===== config.mk =====
export PLATFORM = asap7
export DESIGN_NAME = i2s_dac_tx
export DESIGN_NICKNAME = d
export VERILOG_FILES = /design/src/rtl/i2s_pkg.sv /design/src/rtl/i2s_clkgen.sv /design/src/rtl/i2s_dac_tx.sv
export SDC_FILE = /design/constraint.sdc
export NUM_CORES = 1
export LEC_CHECK = 0
export ABC_AREA = 1
export BUFFER_PORTS_ARGS = -buffer_cell BUFx4_ASAP7_75t_R
export CAP_MARGIN = 30
export CORE_MARGIN = 3
export CORE_UTILIZATION = 49
export CORNER = BC
export DETAILED_ROUTE_END_ITERATION = 7
export GPL_ROUTABILITY_DRIVEN = 0
export PLACE_DENSITY = 0.7
export SYNTH_ARGS = -nofsm -noshare
export SYNTH_HDL_FRONTEND = slang
export SYNTH_SLANG_ARGS = --single-unit
export TNS_END_PERCENT = 100

===== constraint.sdc =====
# times in ps, capacitances in fF
create_clock -name clk_in -period 680 [get_ports clk_in]
set_clock_uncertainty 15 [all_clocks]
set_input_delay 204 -clock clk_in [delete_from_list [all_inputs] [get_ports clk_in]]
set_output_delay 204 -clock clk_in [all_outputs]
set_load 10 [all_outputs]

===== src/rtl/i2s_pkg.sv =====
// -----------------------------------------------------------------------------
// i2s_pkg
//
// Shared definitions for the Pmod I2S2 line-in receiver and line-out
// transmitter. The package holds the frame geometry, the stereo sample type,
// the channel encoding carried on LRCK and a helper that picks the serial bit
// for a given slot position.
//
// Frame geometry (fixed by the Pmod I2S2 codec setup):
//   SAMPLE_W       : bits per audio sample (two's complement)
//   SLOT_W         : SCLK periods per channel half-frame
//   SCLK_PER_FRAME : SCLK periods per full LRCK period
//   MCLK_PER_SCLK  : MCLK periods per SCLK period
// -----------------------------------------------------------------------------
package i2s_pkg;

  localparam int unsigned SAMPLE_W       = 24;
  localparam int unsigned SLOT_W         = 32;
  localparam int unsigned SCLK_PER_FRAME = 64;
  localparam int unsigned MCLK_PER_SCLK  = 4;

  // Width of the slot bit index k (0..SLOT_W-1).
  localparam int unsigned SLOT_IDX_W = $clog2(SLOT_W);

  // Counter bits above the MCLK divider: SCLK divider plus the frame position.
  localparam int unsigned FRAME_MCLK_LOG2 = $clog2(MCLK_PER_SCLK * SCLK_PER_FRAME);

  typedef logic [SAMPLE_W-1:0] sample_t;

  typedef struct packed {
    sample_t l;
    sample_t r;
  } stereo_sample_t;

  // LRCK level: left channel while low, right channel while high.
  typedef enum logic {
    CH_LEFT  = 1'b0,
    CH_RIGHT = 1'b1
  } i2s_chan_e;

  // Standard I2S slot layout: slot 0 is the one-bit delay, slots 1..SAMPLE_W
  // carry the word MSB first, the remaining slots are padding zeros.
  function automatic logic slot_bit(input sample_t                word,
                                    input logic [SLOT_IDX_W-1:0] k);
    logic [SLOT_IDX_W-1:0] idx;
    logic                  b;
    b   = 1'b0;
    idx = '0;
    if ((k >= SLOT_IDX_W'(1)) && (k <= SLOT_IDX_W'(SAMPLE_W))) begin
      idx = SLOT_IDX_W'(SAMPLE_W) - k;
      b   = word[idx];
    end
    return b;
  endfunction

endpackage


===== src/rtl/i2s_clkgen.sv =====
// -----------------------------------------------------------------------------
// i2s_clkgen
//
// I2S clock generator built from one free-running counter. Every clock output
// is a plain counter register bit, so MCLK, SCLK and LRCK are glitch-free and
// phase-locked to each other. Usable by both the transmitter and the receiver.
//
// Counter layout, p = log2(CLK_PER_MCLK):
//   cnt[p-1]       MCLK
//   cnt[p+1]       SCLK (4 MCLK per SCLK)
//   cnt[p+6:p+2]   slot bit index k within the half-frame
//   cnt[p+7]       LRCK (0 = left, 1 = right)
//
// Parameters:
//   CLK_PER_MCLK : MCLK period in clk cycles, power of two, >= 2
//
// Ports:
//   clk        in  : system clock
//   rst_n      in  : asynchronous active-low reset
//   mclk       out : master clock
//   sclk       out : serial bit clock
//   lrck       out : word select
//   next_slot  out : slot index that becomes current after the next edge
//   next_chan  out : channel that becomes current after the next edge
//   sclk_fall  out : strobe, the next edge is an SCLK falling edge
//   frame_end  out : strobe, the next edge wraps the counter to 0
// -----------------------------------------------------------------------------
module i2s_clkgen
  import i2s_pkg::*;
#(
  parameter int unsigned CLK_PER_MCLK = 4
) (
  input  logic                  clk,
  input  logic                  rst_n,
  output logic                  mclk,
  output logic                  sclk,
  output logic                  lrck,
  output logic [SLOT_IDX_W-1:0] next_slot,
  output i2s_chan_e             next_chan,
  output logic                  sclk_fall,
  output logic                  frame_end
);

  localparam int unsigned P_LOG2  = $clog2(CLK_PER_MCLK);
  localparam int unsigned BIT_LSB = P_LOG2 + $clog2(MCLK_PER_SCLK);
  localparam int unsigned CNT_W   = P_LOG2 + FRAME_MCLK_LOG2;

  logic [CNT_W-1:0] cnt;
  logic [CNT_W-1:0] cnt_nxt;

  // The frame length is a power of two, so natural overflow is the F-1 -> 0 wrap.
  assign cnt_nxt = cnt + CNT_W'(1);

  always_ff @(posedge clk or negedge rst_n) begin
    if (!rst_n) begin
      cnt <= '0;
    end else begin
      cnt <= cnt_nxt;
    end
  end

  assign mclk = cnt[P_LOG2-1];
  assign sclk = cnt[BIT_LSB-1];
  assign lrck = cnt[CNT_W-1];

  // Strobes announce the edge about to happen so that consumers can register
  // data on exactly that edge.
  assign sclk_fall = &cnt[BIT_LSB-1:0];
  assign frame_end = &cnt;

  assign next_slot = cnt_nxt[CNT_W-2:BIT_LSB];
  assign next_chan = i2s_chan_e'(cnt_nxt[CNT_W-1]);

endmodule


===== src/rtl/i2s_dac_tx.sv =====
// -----------------------------------------------------------------------------
// i2s_dac_tx
//
// I2S transmitter for the Pmod I2S2 line-out (DAC) path. Stereo 24-bit sample
// pairs arrive over a valid/ready handshake into a single-entry holding buffer.
// At each frame boundary the buffered pair moves into the transmit registers
// (or zeros are loaded and an underflow pulse is raised when the buffer is
// empty). SDIN is serialised in standard I2S format: one-bit delay, MSB first,
// left channel while LRCK is low.
//
// Parameters:
//   CLK_PER_MCLK : MCLK period in clk_in cycles, power of two, >= 2
//
// Ports:
//   clk_in           in      : system clock
//   rst_n_in         in      : asynchronous active-low reset
//   sample_l_in      in [24] : left sample, two's complement
//   sample_r_in      in [24] : right sample, two's complement
//   sample_valid_in  in      : sample pair valid
//   sample_ready_out out     : holding buffer empty (transfer on valid&&ready)
//   underflow_out    out     : one-cycle pulse, frame started with no sample
//   lout_mclk_out    out     : master clock
//   lout_lrck_out    out     : word select, 0 = left, 1 = right
//   lout_sclk_out    out     : serial bit clock
//   lout_sdin_out    out     : serial data to the DAC
// -----------------------------------------------------------------------------
module i2s_dac_tx
  import i2s_pkg::*;
#(
  parameter int unsigned CLK_PER_MCLK = 4
) (
  input  logic                clk_in,
  input  logic                rst_n_in,
  input  logic [SAMPLE_W-1:0] sample_l_in,
  input  logic [SAMPLE_W-1:0] sample_r_in,
  input  logic                sample_valid_in,
  output logic                sample_ready_out,
  output logic                underflow_out,
  output logic                lout_mclk_out,
  output logic                lout_lrck_out,
  output logic                lout_sclk_out,
  output logic                lout_sdin_out
);

  logic                  mclk;
  logic                  sclk;
  logic                  lrck;
  logic [SLOT_IDX_W-1:0] next_slot;
  i2s_chan_e             next_chan;
  logic                  sclk_fall;
  logic                  frame_end;

  i2s_clkgen #(
    .CLK_PER_MCLK (CLK_PER_MCLK)
  ) u_clkgen (
    .clk       (clk_in),
    .rst_n     (rst_n_in),
    .mclk      (mclk),
    .sclk      (sclk),
    .lrck      (lrck),
    .next_slot (next_slot),
    .next_chan (next_chan),
    .sclk_fall (sclk_fall),
    .frame_end (frame_end)
  );

  // ---------------------------------------------------------------------------
  // Holding buffer
  // ---------------------------------------------------------------------------
  stereo_sample_t hold_q;
  logic           full_q;
  logic           accept;

  assign sample_ready_out = !full_q;
  assign accept           = sample_valid_in && !full_q;

  // A pair accepted on the boundary cycle lands in the buffer only; the
  // transmit registers see the pre-edge (empty) state, so that frame
  // underflows and the pair plays one frame later.
  always_ff @(posedge clk_in or negedge rst_n_in) begin
    if (!rst_n_in) begin
      full_q <= 1'b0;
      hold_q <= '0;
    end else if (frame_end && full_q) begin
      full_q <= 1'b0;
    end else if (accept) begin
      full_q   <= 1'b1;
      hold_q.l <= sample_l_in;
      hold_q.r <= sample_r_in;
    end
  end

  // ---------------------------------------------------------------------------
  // Transmit registers and underflow flag, touched only at frame boundaries
  // ---------------------------------------------------------------------------
  stereo_sample_t tx_q;
  logic           underflow_q;

  always_ff @(posedge clk_in or negedge rst_n_in) begin
    if (!rst_n_in) begin
      tx_q        <= '0;
      underflow_q <= 1'b0;
    end else begin
      underflow_q <= frame_end && !full_q;
      if (frame_end) begin
        tx_q <= full_q ? hold_q : '0;
      end
    end
  end

  // ---------------------------------------------------------------------------
  // SDIN serialiser
  // ---------------------------------------------------------------------------
  // Updated together with each SCLK falling edge using the slot that starts on
  // that edge. At the boundary the slot is 0 (always zero), so loading tx_q on
  // the same edge never exposes a half-updated word.
  logic    sdin_q;
  sample_t cur_word;

  assign cur_word = (next_chan == CH_RIGHT) ? tx_q.r : tx_q.l;

  always_ff @(posedge clk_in or negedge rst_n_in) begin
    if (!rst_n_in) begin
      sdin_q <= 1'b0;
    end else if (sclk_fall) begin
      sdin_q <= slot_bit(cur_word, next_slot);
    end
  end

  assign underflow_out = underflow_q;
  assign lout_mclk_out = mclk;
  assign lout_lrck_out = lrck;
  assign lout_sclk_out = sclk;
  assign lout_sdin_out = sdin_q;

endmodule

==> flow_summary_export.csv, run 1 <==
group,metric,value,unit
drt,wl,1410,um
critical_path,rr_startpoint,"u_clkgen.cnt[5]$_DFF_PN0_",
sta,max_clock_freq,2.57,GHz
sta,slew_viol_final,0,
sta,layout_worst_path_cycle_share,0.572,
synth,synthesis.area,74.6,sq um
floorplanning,placement_rows,44,
synth,yosys_warnings,1,
clock_network,worstSkewPairLatency,50,ps
floorplanning,dieWidth,18.3,um
drt,ant_nets,0,
clock_network,cts_inserted_buffers,9,
floorplanning,start_util,0.510,
drt,detail_route.vias_per_cell,6.60,
clock_network,max-clock-path-buffers,2,
drt,vias,4494,
clock_network,clock_sinks,109,
global_routing,global_route.usage.total,0.0513,
sta,finalHoldViolations,0,
floorplanning,floorplan.die.height,18.3,um
clock_network,cts_setup_buffers,0,
power_and_ir_drop,ir_drop,1760,uV
synth,syn-mean-instance-area,0.172,sq um
sta,max_slew_margin,0.196,
drt,remaining_drc_errors,0,
sta,post_route_setup_tns,0,ps
drt,wirelength_m2,516,um
finish,fillers,773,
synth,post_synth_and_or_nand_nor_area_fraction,0.130,
finish,drive_gt1_frac,0.180,
critical_path,worstPathRequired,461,ps
drt,routed-wl-m3,676,um
floorplanning,ioPinCount,57,
global_routing,grt_remaining_overflow,0,
sta,hold_slack,21.9,ps
synth,synth_seq_area_share,0.554,
critical_path,timing.setup.critical_path_class,"flip-flop to output pin",
floorplanning,placeable_area,146,sq um
global_routing,vias_in_the_first_global_route,4246,
synth,synth_adder_area_share,0,
finish,count_of_inserted_antenna_diode_cells,0,
sta,timing_worst_slew_pin_value,257,ps
power_and_ir_drop,p_leak,0.0384,uW
clock_network,cts.clk_slew.worst_paths,22,ps
sta,layout_min_cycle_time,389,ps
clock_network,cts-resized-gates,0,
power_and_ir_drop,power_density,5620,nW/um^2
critical_path,path_max_fanout,3,
synth,combinational_family_with_the_most_area_after_synthesis,"compound AO/OA/AOI/OAI gates",
placed_design,place_hpwl,1060,um
critical_path,setup.worst_path.start,"u_clkgen.cnt[9]$_DFF_PN0_",
synth,synth_cells,433,
worst_hold_path,worstHoldPathType,"flip-flop to flip-flop",
global_routing,grt_first_pass_wirelength,2220,um
synth,synth-xor-area-share,0.0217,
sta,rsz0062_at_grt,"no",
global_routing,grt_max_degree,110,
critical_path,worst_ep_arrival_time,170,ps
run_status,outcome,"finished clean",
drt,m4_wirelength,134,um
drt,post_drt_wl_per_cell,2.07,um
clock_network,tritoncts_clock_tree,"done",
critical_path,setup.worst_path.end_class,"output pin",
worst_hold_path,holdCritStartpoint,"hold_q[7]$_DFFE_PN0P_",
drt,drt_pass1_iterations,2,
critical_path,crit_path_start_kind,"flip-flop",
synth,ys_types,24,
placed_design,port_buffers,56,
clock_network,hold_buffer_count_at_cts,0,
synth,synth-compound-area-share,0.249,
floorplanning,die_area,336,sq um
synth,ys_ff_latch,109,
job,drv.max_cap_violation_count,0,
clock_network,cts.htree.levels,3,
drt,detail_route.iter0.violations,85,
finish,synthToLayoutAreaGrowth,18.8,%
sta,setup_viol,0,
clock_network,clockRootBuffer,"BUFx4",
finish,nNetsFinal,639,
-- layer usage --
layer | part of all wire | GRT usage
M6 | 0 | 0
M2 | 0.37 | 0.109
M5 | 0.058 | 0.0229
M4 | 0.095 | 0.0236
M3 | 0.48 | 0.0965
M7 | 0 | 0
-- sequential cells by signal (all words and copies together) (netlist names) --
signal	flops
hold_q	48
underflow_out	1
tx_q	48
lout_sdin_out	1
u_clkgen.cnt	10
full_q	1
-- synthesized netlist by cell type (all sizes together) --
cell | instances | area, sq um
BUF | 25 | 1.92
OAI22 | 48 | 7.00
NOR3 | 2 | 0.321
INV | 29 | 1.41
DFFASRHQN | 109 | 41.3
NOR2 | 62 | 5.66
AO21 | 52 | 4.55
TIEHI | 1 | 0.0437
NAND2 | 30 | 3.03
XNOR2 | 1 | 0.160
NAND3 | 2 | 0.452
AND2 | 3 | 0.262
XOR2 | 9 | 1.46
AOI21 | 38 | 4.43
OAI21 | 22 | 2.57
-- cell type report --
class                   count  area (sq um)  area share
flip-flops and latches    109          41.3       0.466
multi-input cells         269          30.0       0.339
repair buffers             61          6.62      0.0747
tie cells                 109          4.77      0.0538
well taps                  88          2.57      0.0290
clock buffers              13          1.57      0.0178
inverters                  29          1.43      0.0161
clock inverters             3         0.292     0.00329
-- power by group --
| group | switching, uW | internal (uW) |
|---|---|---|
| Sequential | 41.9 | 226 |
| Combinational | 38.7 | 51.9 |
| Clock | 79.3 | 60.1 |
-- critical path: stages, from the launching register on --
cell and delay [ps]:
DFFASRHQNx1 58, INVx1 28, BUFx4 33
-- logic make-up after synthesis --
logic type | after synthesis
buffers and inverters | 54
AOI/OAI and AO/OA | 160
other | 1
and+or+nand+nor | 99
xor gates and xnor gates | 10
DFF | 109
-- layout by cell type (no fill, tap or decap), drive strengths merged --
master and instances:
AND2 3, AO21 52, AOI21 38, BUF 74, DFFASRHQN 109, INV 32, NAND2 30, NAND3 2
NOR2 62, NOR3 2, OAI21 22, OAI22 48, TIEHI 109, XNOR2 1, XOR2 9
-- worst paths after layout --
| kind | to | slack, ps | cells past startpoint |
|---|---|---|---|
| min in group asynchronous | hold_q[23]$_DFFE_PN0P_ | 164 | 1 |
| min reg2reg | tx_q[7]$_DFFE_PN0P_ | 22 | 1 |
| max | lout_lrck_out | 291 | 2 |
| max reg2reg | lout_sdin_out$_DFFE_PN0P_ | 365 | 12 |
| min | tx_q[7]$_DFFE_PN0P_ | 22 | 1 |
| max in group asynchronous | hold_q[3]$_DFFE_PN0P_ | 415 | 1 |
-- stage by stage --
stage | cell area [sq um] | cells | util | worst slack (ps) | total power, uW
global route | 88.6 | 681 | 0.606 | 283 | 514
detailed placement | 86.7 | 665 | 0.593 | 270 | 364
global placement | 86.1 | 663 | 0.589 | 274 | 362
finish | 88.6 | 681 | 0.606 | 291 | 498
CTS | 88.6 | 681 | 0.606 | 288 | 500
floorplan | 79.3 | 541 | - | 359 | 339
No activity file was read; power rests on OpenSTA's default activity.
==> run 2: changes to the inputs <==
--- a/config.mk
+++ b/config.mk
@@ -5,7 +5,7 @@
 export SDC_FILE = /design/constraint.sdc
 export NUM_CORES = 1
 export LEC_CHECK = 0
-export ABC_AREA = 1
+export ABC_AREA = 0
 export BUFFER_PORTS_ARGS = -buffer_cell BUFx4_ASAP7_75t_R
 export CAP_MARGIN = 30
 export CORE_MARGIN = 3
@@ -13,7 +13,7 @@
 export CORNER = BC
 export DETAILED_ROUTE_END_ITERATION = 7
 export GPL_ROUTABILITY_DRIVEN = 0
-export PLACE_DENSITY = 0.7
+export PLACE_DENSITY = 0.72
 export SYNTH_ARGS = -nofsm -noshare
 export SYNTH_HDL_FRONTEND = slang
 export SYNTH_SLANG_ARGS = --single-unit
==> constraint.sdc (replaced) <==
# times in ps, capacitances in fF
create_clock -name clk_in -period 336 [get_ports clk_in]
set_clock_uncertainty 15 [all_clocks]
set_input_delay 100.8 -clock clk_in [delete_from_list [all_inputs] [get_ports clk_in]]
set_output_delay 100.8 -clock clk_in [all_outputs]
set_load 10 [all_outputs]
==> flow_summary_export.csv, run 2 <==
group,metric,value,unit
run_status,outcome,"finished clean",
drt,detail_route.iter0.violations,165,
floorplanning,die_area,339,sq um
drt,ant_nets,0,
critical_path,worst_ep_arrival_time,360,ps
sta,max_slew_margin,0.613,
worst_hold_path,worstHoldPathType,"flip-flop to flip-flop",
floorplanning,ioPinCount,57,
synth,synthesis.area,75.6,sq um
power_and_ir_drop,ir_drop,3130,uV
sta,layout_min_cycle_time,326,ps
drt,remaining_drc_errors,0,
synth,synth-compound-area-share,0.212,
synth,synth.most_common_cell,"DFFASRHQNx1",
placed_design,place_hpwl,1080,um
critical_path,setup.worst_path.end_class,"flip-flop",
clock_network,cts.htree.levels,3,
power_and_ir_drop,combinationalPowerShare,0.069,
placed_design,port_buffers,56,
clock_network,clockRootBuffer,"BUFx4",
finish,count_of_inserted_antenna_diode_cells,0,
critical_path,worstPathRequired,370,ps
floorplanning,floorplan.die.height,18.4,um
placed_design,placed_area,87.4,sq um
synth,synth_cells,459,
sta,timing_worst_slew_pin_value,124,ps
drt,drt_pass1_iterations,2,
finish,biggestRegsByFlops,"hold_q: 48 flops, tx_q: 48 flops, u_clkgen.cnt: 10 flops",
drt,wl,1430,um
synth,yosys_warnings,1,
finish,highest_count_cells_in_the_layout_ignoring_fill_and_taps,"DFFASRHQNx1, TIEHIx1, BUFx4",
clock_network,worstSkewPairLatency,51,ps
drt,detail_route.vias_per_cell,6.72,
finish,drive_gt1_frac,0.239,
power_and_ir_drop,switching_share,0.311,
critical_path,list_of_cells_traversed_by_the_critical_path,"OR5x1 > OA31x2 > OR2x6 > INVx6 > AOI211x1 > OR3x1 > OA21x2 > OA211x2 > OA211x2",
synth,synth_seq_area_share,0.546,
floorplanning,dieWidth,18.4,um
synth,postSynth.asyncResetShare,1.00,
synth,dominantRegCellSynth,"DFFASRHQNx1",
clock_network,max-clock-path-buffers,2,
floorplanning,placement_rows,45,
synth,synth-xor-area-share,0.0170,
global_routing,grt_remaining_overflow,0,
synth,post_synth_and_or_nand_nor_area_fraction,0.175,
finish,fin_area,88.9,sq um
job,drv.max_cap_violation_count,0,
sta,finalHoldViolations,0,
floorplanning,start_util,0.503,
drt,vias,4758,
sta,slew_viol_final,0,
synth,ys_types,32,
sta,setup_viol,0,
power_and_ir_drop,seq_power_share,0.533,
critical_path,path_buf_inv,1,
global_routing,grt_first_pass_wirelength,2310,um
synth,synth_adder_area_share,0,
power_and_ir_drop,intPower,432,uW
power_and_ir_drop,power_density,7060,nW/um^2
critical_path,largest_stage_delay_worst_path,60,ps
clock_network,clock_sinks,109,
finish,nNetsFinal,664,
floorplanning,placeable_area,150,sq um
global_routing,vias_in_the_first_global_route,4532,
finish,synthToLayoutAreaGrowth,17.6,%
critical_path,timing.setup.critical_path_class,"flip-flop to flip-flop",
synth,syn-mean-instance-area,0.165,sq um
power_and_ir_drop,p_leak,0.0456,uW
finish,finish.cell_count_without_fillers,708,
power_and_ir_drop,clock_power_share,0.398,
critical_path,rrSetupSlack,10,ps
placed_design,post-place-cells,692,
critical_path,crit_family,"compound AO/OA/AOI/OAI gates",
synth,synth_largest_type_area_fraction,0.546,
critical_path,path_max_fanout,19,
global_routing,global_route.usage.total,0.0517,
clock_network,cts_inserted_buffers,9,
clock_network,cts.clk_slew.worst_paths,23,ps
synth,synth.largest_area_cell,"DFFASRHQNx1",
synth,ys_top_cells_by_area,"DFFASRHQNx1, OAI21x1, OR3x1, AO21x1, NOR2x1",
clock_network,cts_setup_buffers,0,
critical_path,critPathMostFrequentCell,"OA211x2",
critical_path,crit_path_start_kind,"flip-flop",
sta,max_clock_freq,3.06,GHz
synth,combinational_family_with_the_most_area_after_synthesis,"compound AO/OA/AOI/OAI gates",
global_routing,grt_max_degree,55,
synth,ys_ff_latch,109,
power_and_ir_drop,power_switching,195,uW
synth,netlist_top_cells_count,"DFFASRHQNx1, OR3x1, OAI21x1",
clock_network,tritoncts_clock_tree,"done",
critical_path,cp_slowest_cell,"OR5x1",
sta,rsz0062_at_grt,"no",
clock_network,cts-resized-gates,0,
drt,post_drt_wl_per_cell,2.01,um
sta,layout_worst_path_cycle_share,0.971,
clock_network,hold_buffer_count_at_cts,0,
sta,post_route_setup_tns,0,ps
run 2: worst reg2reg max path: cells and delay by family, from the launching register on:
family,cells,stage delay (ps)
compound gates,5,120
simple gates,3,115
flops,1,59
buf+inv,1,16
run 2: kinds of logic after synthesis:
family                 after synthesis
AND/OR/NAND/NOR                    146
AO/OA/AOI/OAI                      142
flip-flops                         109
buffers and inverters               53
XOR/XNOR                             8
other                                1
run 2: stage by stage:
| stage | hold WS (ps) | power, uW | util | worst slack (ps) |
|---|---|---|---|---|
| finish | 23.8 | 628 | 0.592 | 9.62 |
| floorplan | 21.2 | 357 | - | 46.9 |
| global placement | 22.2 | 389 | 0.582 | 21.5 |
| detailed placement | 22.9 | 389 | 0.582 | 17.1 |
| global route | 24.7 | 646 | 0.592 | 1.31 |
| CTS | 23.4 | 630 | 0.592 | 15.4 |
run 2: final cells by class:
cell class	count	area [sq um]
Tap cell	90	2.62
Tie cell	109	4.77
Fill cell	758	61.3
Clock inverter	7	0.598
Multi-Input combinational cell	296	30.6
Sequential cell	109	41.3
Timing Repair Buffer	69	7.14
Inverter	19	0.933
Clock buffer	9	0.919
run 2: metal layers:
layer  routed length [um]  up-vias  global-route usage  part of all wire
M7                      0        -                   0                 0
M6                      0        0                   0                 0
M5                     84        2              0.0234             0.059
M4                    139       52              0.0232             0.097
M3                    685      249              0.0975              0.48
M2                    516     2688               0.110              0.36
M1                      -     1767                   -                 -
run 2: path summary, 6_finish.rpt:
check / from / endpoint / depth (start not counted)
hold reg to reg: tx_q[19]$_DFFE_PN0P_ / tx_q[19]$_DFFE_PN0P_ / 1
setup / recovery: u_clkgen.cnt[0]$_DFF_PN0_ / lout_sdin_out$_DFFE_PN0P_ / 9
max in group asynchronous: rst_n_in / hold_q[23]$_DFFE_PN0P_ / 2
hold / removal: tx_q[19]$_DFFE_PN0P_ / tx_q[19]$_DFFE_PN0P_ / 1
setup reg to reg: u_clkgen.cnt[0]$_DFF_PN0_ / lout_sdin_out$_DFFE_PN0P_ / 9
min in group asynchronous: rst_n_in / hold_q[33]$_DFFE_PN0P_ / 1
run 2: power groups by stage:
| stage | combinational [uW] | sequential [uW] | clock, uW |
|---|---|---|---|
| 5_1_grt | 46.0 | 335 | 265 |
| 4_1_cts | 43.0 | 334 | 252 |
| 2_1_floorplan | 11.2 | 346 | 0 |
| 6_report | 43.3 | 335 | 250 |
| 3_5_place_dp | 43.0 | 346 | 0 |
| 3_3_place_gp | 42.6 | 346 | 0 |
==> run 3: changes to the inputs <==
--- a/config.mk
+++ b/config.mk
@@ -13,6 +13,7 @@
 export CORNER = BC
 export DETAILED_ROUTE_END_ITERATION = 7
 export GPL_ROUTABILITY_DRIVEN = 0
+export GPL_TIMING_DRIVEN = 0
 export PLACE_DENSITY = 0.72
 export SYNTH_ARGS = -nofsm -noshare
 export SYNTH_HDL_FRONTEND = slang
==> flow_summary_export.csv, run 3 (synthesis results as in run 2) <==
group,metric,value,unit
run_status,outcome,"finished with violations",
run_status,violations,"slew limit",
clock_network,cts-resized-gates,0,
clock_network,cts_setup_buffers,0,
finish,synthToLayoutAreaGrowth,19.3,%
global_routing,vias_in_the_first_global_route,4664,
finish,sequential_cell_area,41.3,sq um
global_routing,global_route.usage.total,0.0548,
clock_network,cts.htree.levels,3,
finish,multi_input_area,30.5,sq um
job,drv.max_cap_violation_count,0,
placed_design,place_hpwl,1190,um
drt,wirelength_m2,541,um
placed_design,port_buffers,56,
sta,rsz0062_at_grt,"no",
finish,fillers,765,
critical_path,crit_path_start_kind,"flip-flop",
critical_path,cp_slowest_cell,"DFFASRHQNx1",
clock_network,tritoncts_clock_tree,"done",
power_and_ir_drop,clock_power_share,0.397,
floorplanning,floorplan.die.height,18.4,um
global_routing,grt_remaining_overflow,0,
worst_hold_path,worstHoldPathType,"flip-flop to flip-flop",
drt,m4_wirelength,157,um
finish,biggestRegsByFlops,"hold_q: 48 flops, tx_q: 48 flops, u_clkgen.cnt: 10 flops",
critical_path,largest_stage_delay_worst_path,59,ps
global_routing,gr-usage-m3,0.107,
power_and_ir_drop,intPower,444,uW
clock_network,clockRootBuffer,"BUFx4",
global_routing,grt_max_degree,110,
global_routing,groute.layer.m2.usage,0.114,
floorplanning,placement_rows,45,
drt,vias,4886,
critical_path,rrSetupSlack,25,ps
critical_path,path_buf_inv,2,
clock_network,max-clock-path-buffers,2,
power_and_ir_drop,p_leak,0.0473,uW
floorplanning,ioPinCount,57,
sta,max_slew_margin,-0.0954,
sta,finalHoldViolations,0,
clock_network,cts.clk_slew.worst_paths,23,ps
finish,drive_gt1_frac,0.262,
finish,highest_count_cells_in_the_layout_ignoring_fill_and_taps,"DFFASRHQNx1, TIEHIx1, BUFx4",
critical_path,crit_family,"compound AO/OA/AOI/OAI gates",
sta,hold_slack,23.6,ps
critical_path,timing.setup.critical_path_class,"flip-flop to flip-flop",
sta,timing_worst_slew_pin_value,351,ps
critical_path,setup.worst_path.start,"u_clkgen.cnt[1]$_DFF_PN0_",
power_and_ir_drop,ir_drop,2860,uV
critical_path,rr_startpoint,"u_clkgen.cnt[1]$_DFF_PN0_",
drt,post_drt_wl_per_cell,2.09,um
sta,layout_min_cycle_time,311,ps
power_and_ir_drop,combinationalPowerShare,0.067,
clock_network,clock_sinks,109,
power_and_ir_drop,power_density,6950,nW/um^2
drt,ant_nets,0,
sta,slew_viol_final,66,
clock_network,worstSkewPairLatency,52,ps
global_routing,grt_most_used_layer,"M2",
global_routing,grt_first_pass_wirelength,2400,um
critical_path,worst_ep_arrival_time,332,ps
sta,layout_worst_path_cycle_share,0.924,
floorplanning,die_area,339,sq um
sta,setup_viol,0,
floorplanning,start_util,0.503,
critical_path,critPathMostFrequentCell,"OA211x2",
sta,post_route_setup_tns,0,ps
critical_path,list_of_cells_traversed_by_the_critical_path,"OR5x1 > BUFx6f > OA31x2 > OR2x6 > BUFx6f > OA211x2 > OA211x2 > AOI21x1 > AO21x1 > OA211x2",
finish,utilization_of_the_core_after_routing,0.600,
floorplanning,placeable_area,150,sq um
critical_path,path_max_fanout,10,
power_and_ir_drop,seq_power_share,0.536,
power_and_ir_drop,power_switching,183,uW
global_routing,grt_util_m4,0.0259,
finish,count_of_inserted_antenna_diode_cells,0,
floorplanning,dieWidth,18.4,um
power_and_ir_drop,switching_share,0.292,
critical_path,setup.worst_path.end_class,"flip-flop",
clock_network,hold_buffer_count_at_cts,0,
clock_network,cts_inserted_buffers,9,
sta,max_clock_freq,3.22,GHz
finish,nNetsFinal,685,
drt,routed-wl-m3,742,um
drt,detail_route.vias_per_cell,6.71,
worst_hold_path,holdCritStartpoint,"tx_q[45]$_DFFE_PN0P_",
drt,detail_route.iter0.violations,118,
critical_path,worstPathRequired,358,ps
drt,wl,1530,um
drt,remaining_drc_errors,0,
drt,drt_pass1_iterations,2,
-- run 3: cell count changes in the layout (fill, tap and decap cells not counted), sizes merged --
cell | before | now
INV | 26 | 23
BUF | 78 | 101
-- run 3: power groups by stage --
stage               combinational (uW)  clock [uW]  sequential (uW)
finish                            42.0         249              336
global route                      44.4         267              336
CTS                               41.6         255              335
detailed placement                41.6           0              347
global placement                  41.2           0              347
floorplan                         11.2           0              346
-- run 3: per-stage QoR --
step	std cells	total power (uW)	setup slack, ps	cell area, sq um
after floorplan	567	357	46.9	80.3
after global placement	713	388	34.9	88.7
after detailed placement	713	388	34.5	88.7
after CTS	728	632	28.5	90.2
after global routing	728	647	18.8	90.2
final	728	627	25.5	90.2
-- run 3: worst reg2reg max path: stages (launching register included) --
cell	delay [ps]
DFFASRHQNx1	59
OR5x1	41
BUFx6f	17
OA31x2	26
OR2x6	27
BUFx6f	18
OA211x2	29
OA211x2	24
AOI21x1	10
AO21x1	15
OA211x2	18
-- run 3: worst paths after layout --
kind / endpoint / cells past startpoint
setup / recovery: lout_sdin_out$_DFFE_PN0P_ / 10
hold / removal: tx_q[45]$_DFFE_PN0P_ / 1
setup reg to reg: lout_sdin_out$_DFFE_PN0P_ / 10
hold reg to reg: tx_q[45]$_DFFE_PN0P_ / 1
max in group asynchronous: hold_q[35]$_DFFE_PN0P_ / 1
min in group asynchronous: hold_q[36]$_DFFE_PN0P_ / 1
-- run 3: layout make-up --
cell class | count | share of cell area
buffer | 34 | 0.0312
tie | 109 | 0.0528
multi-input combinational | 296 | 0.338
sequential | 109 | 0.458
tap | 90 | 0.0291
clock inverter | 4 | 0.00420
clock buffer | 11 | 0.0129
inverter | 19 | 0.0103
timing repair buffer | 56 | 0.0633
-- run 3: routing by layer --
layer	vias to the layer above	part of all wire
M6	0	0
M5	0	0.055
M1	1809	-
M2	2756	0.35
M3	278	0.49
M4	43	0.10
M7	-	0
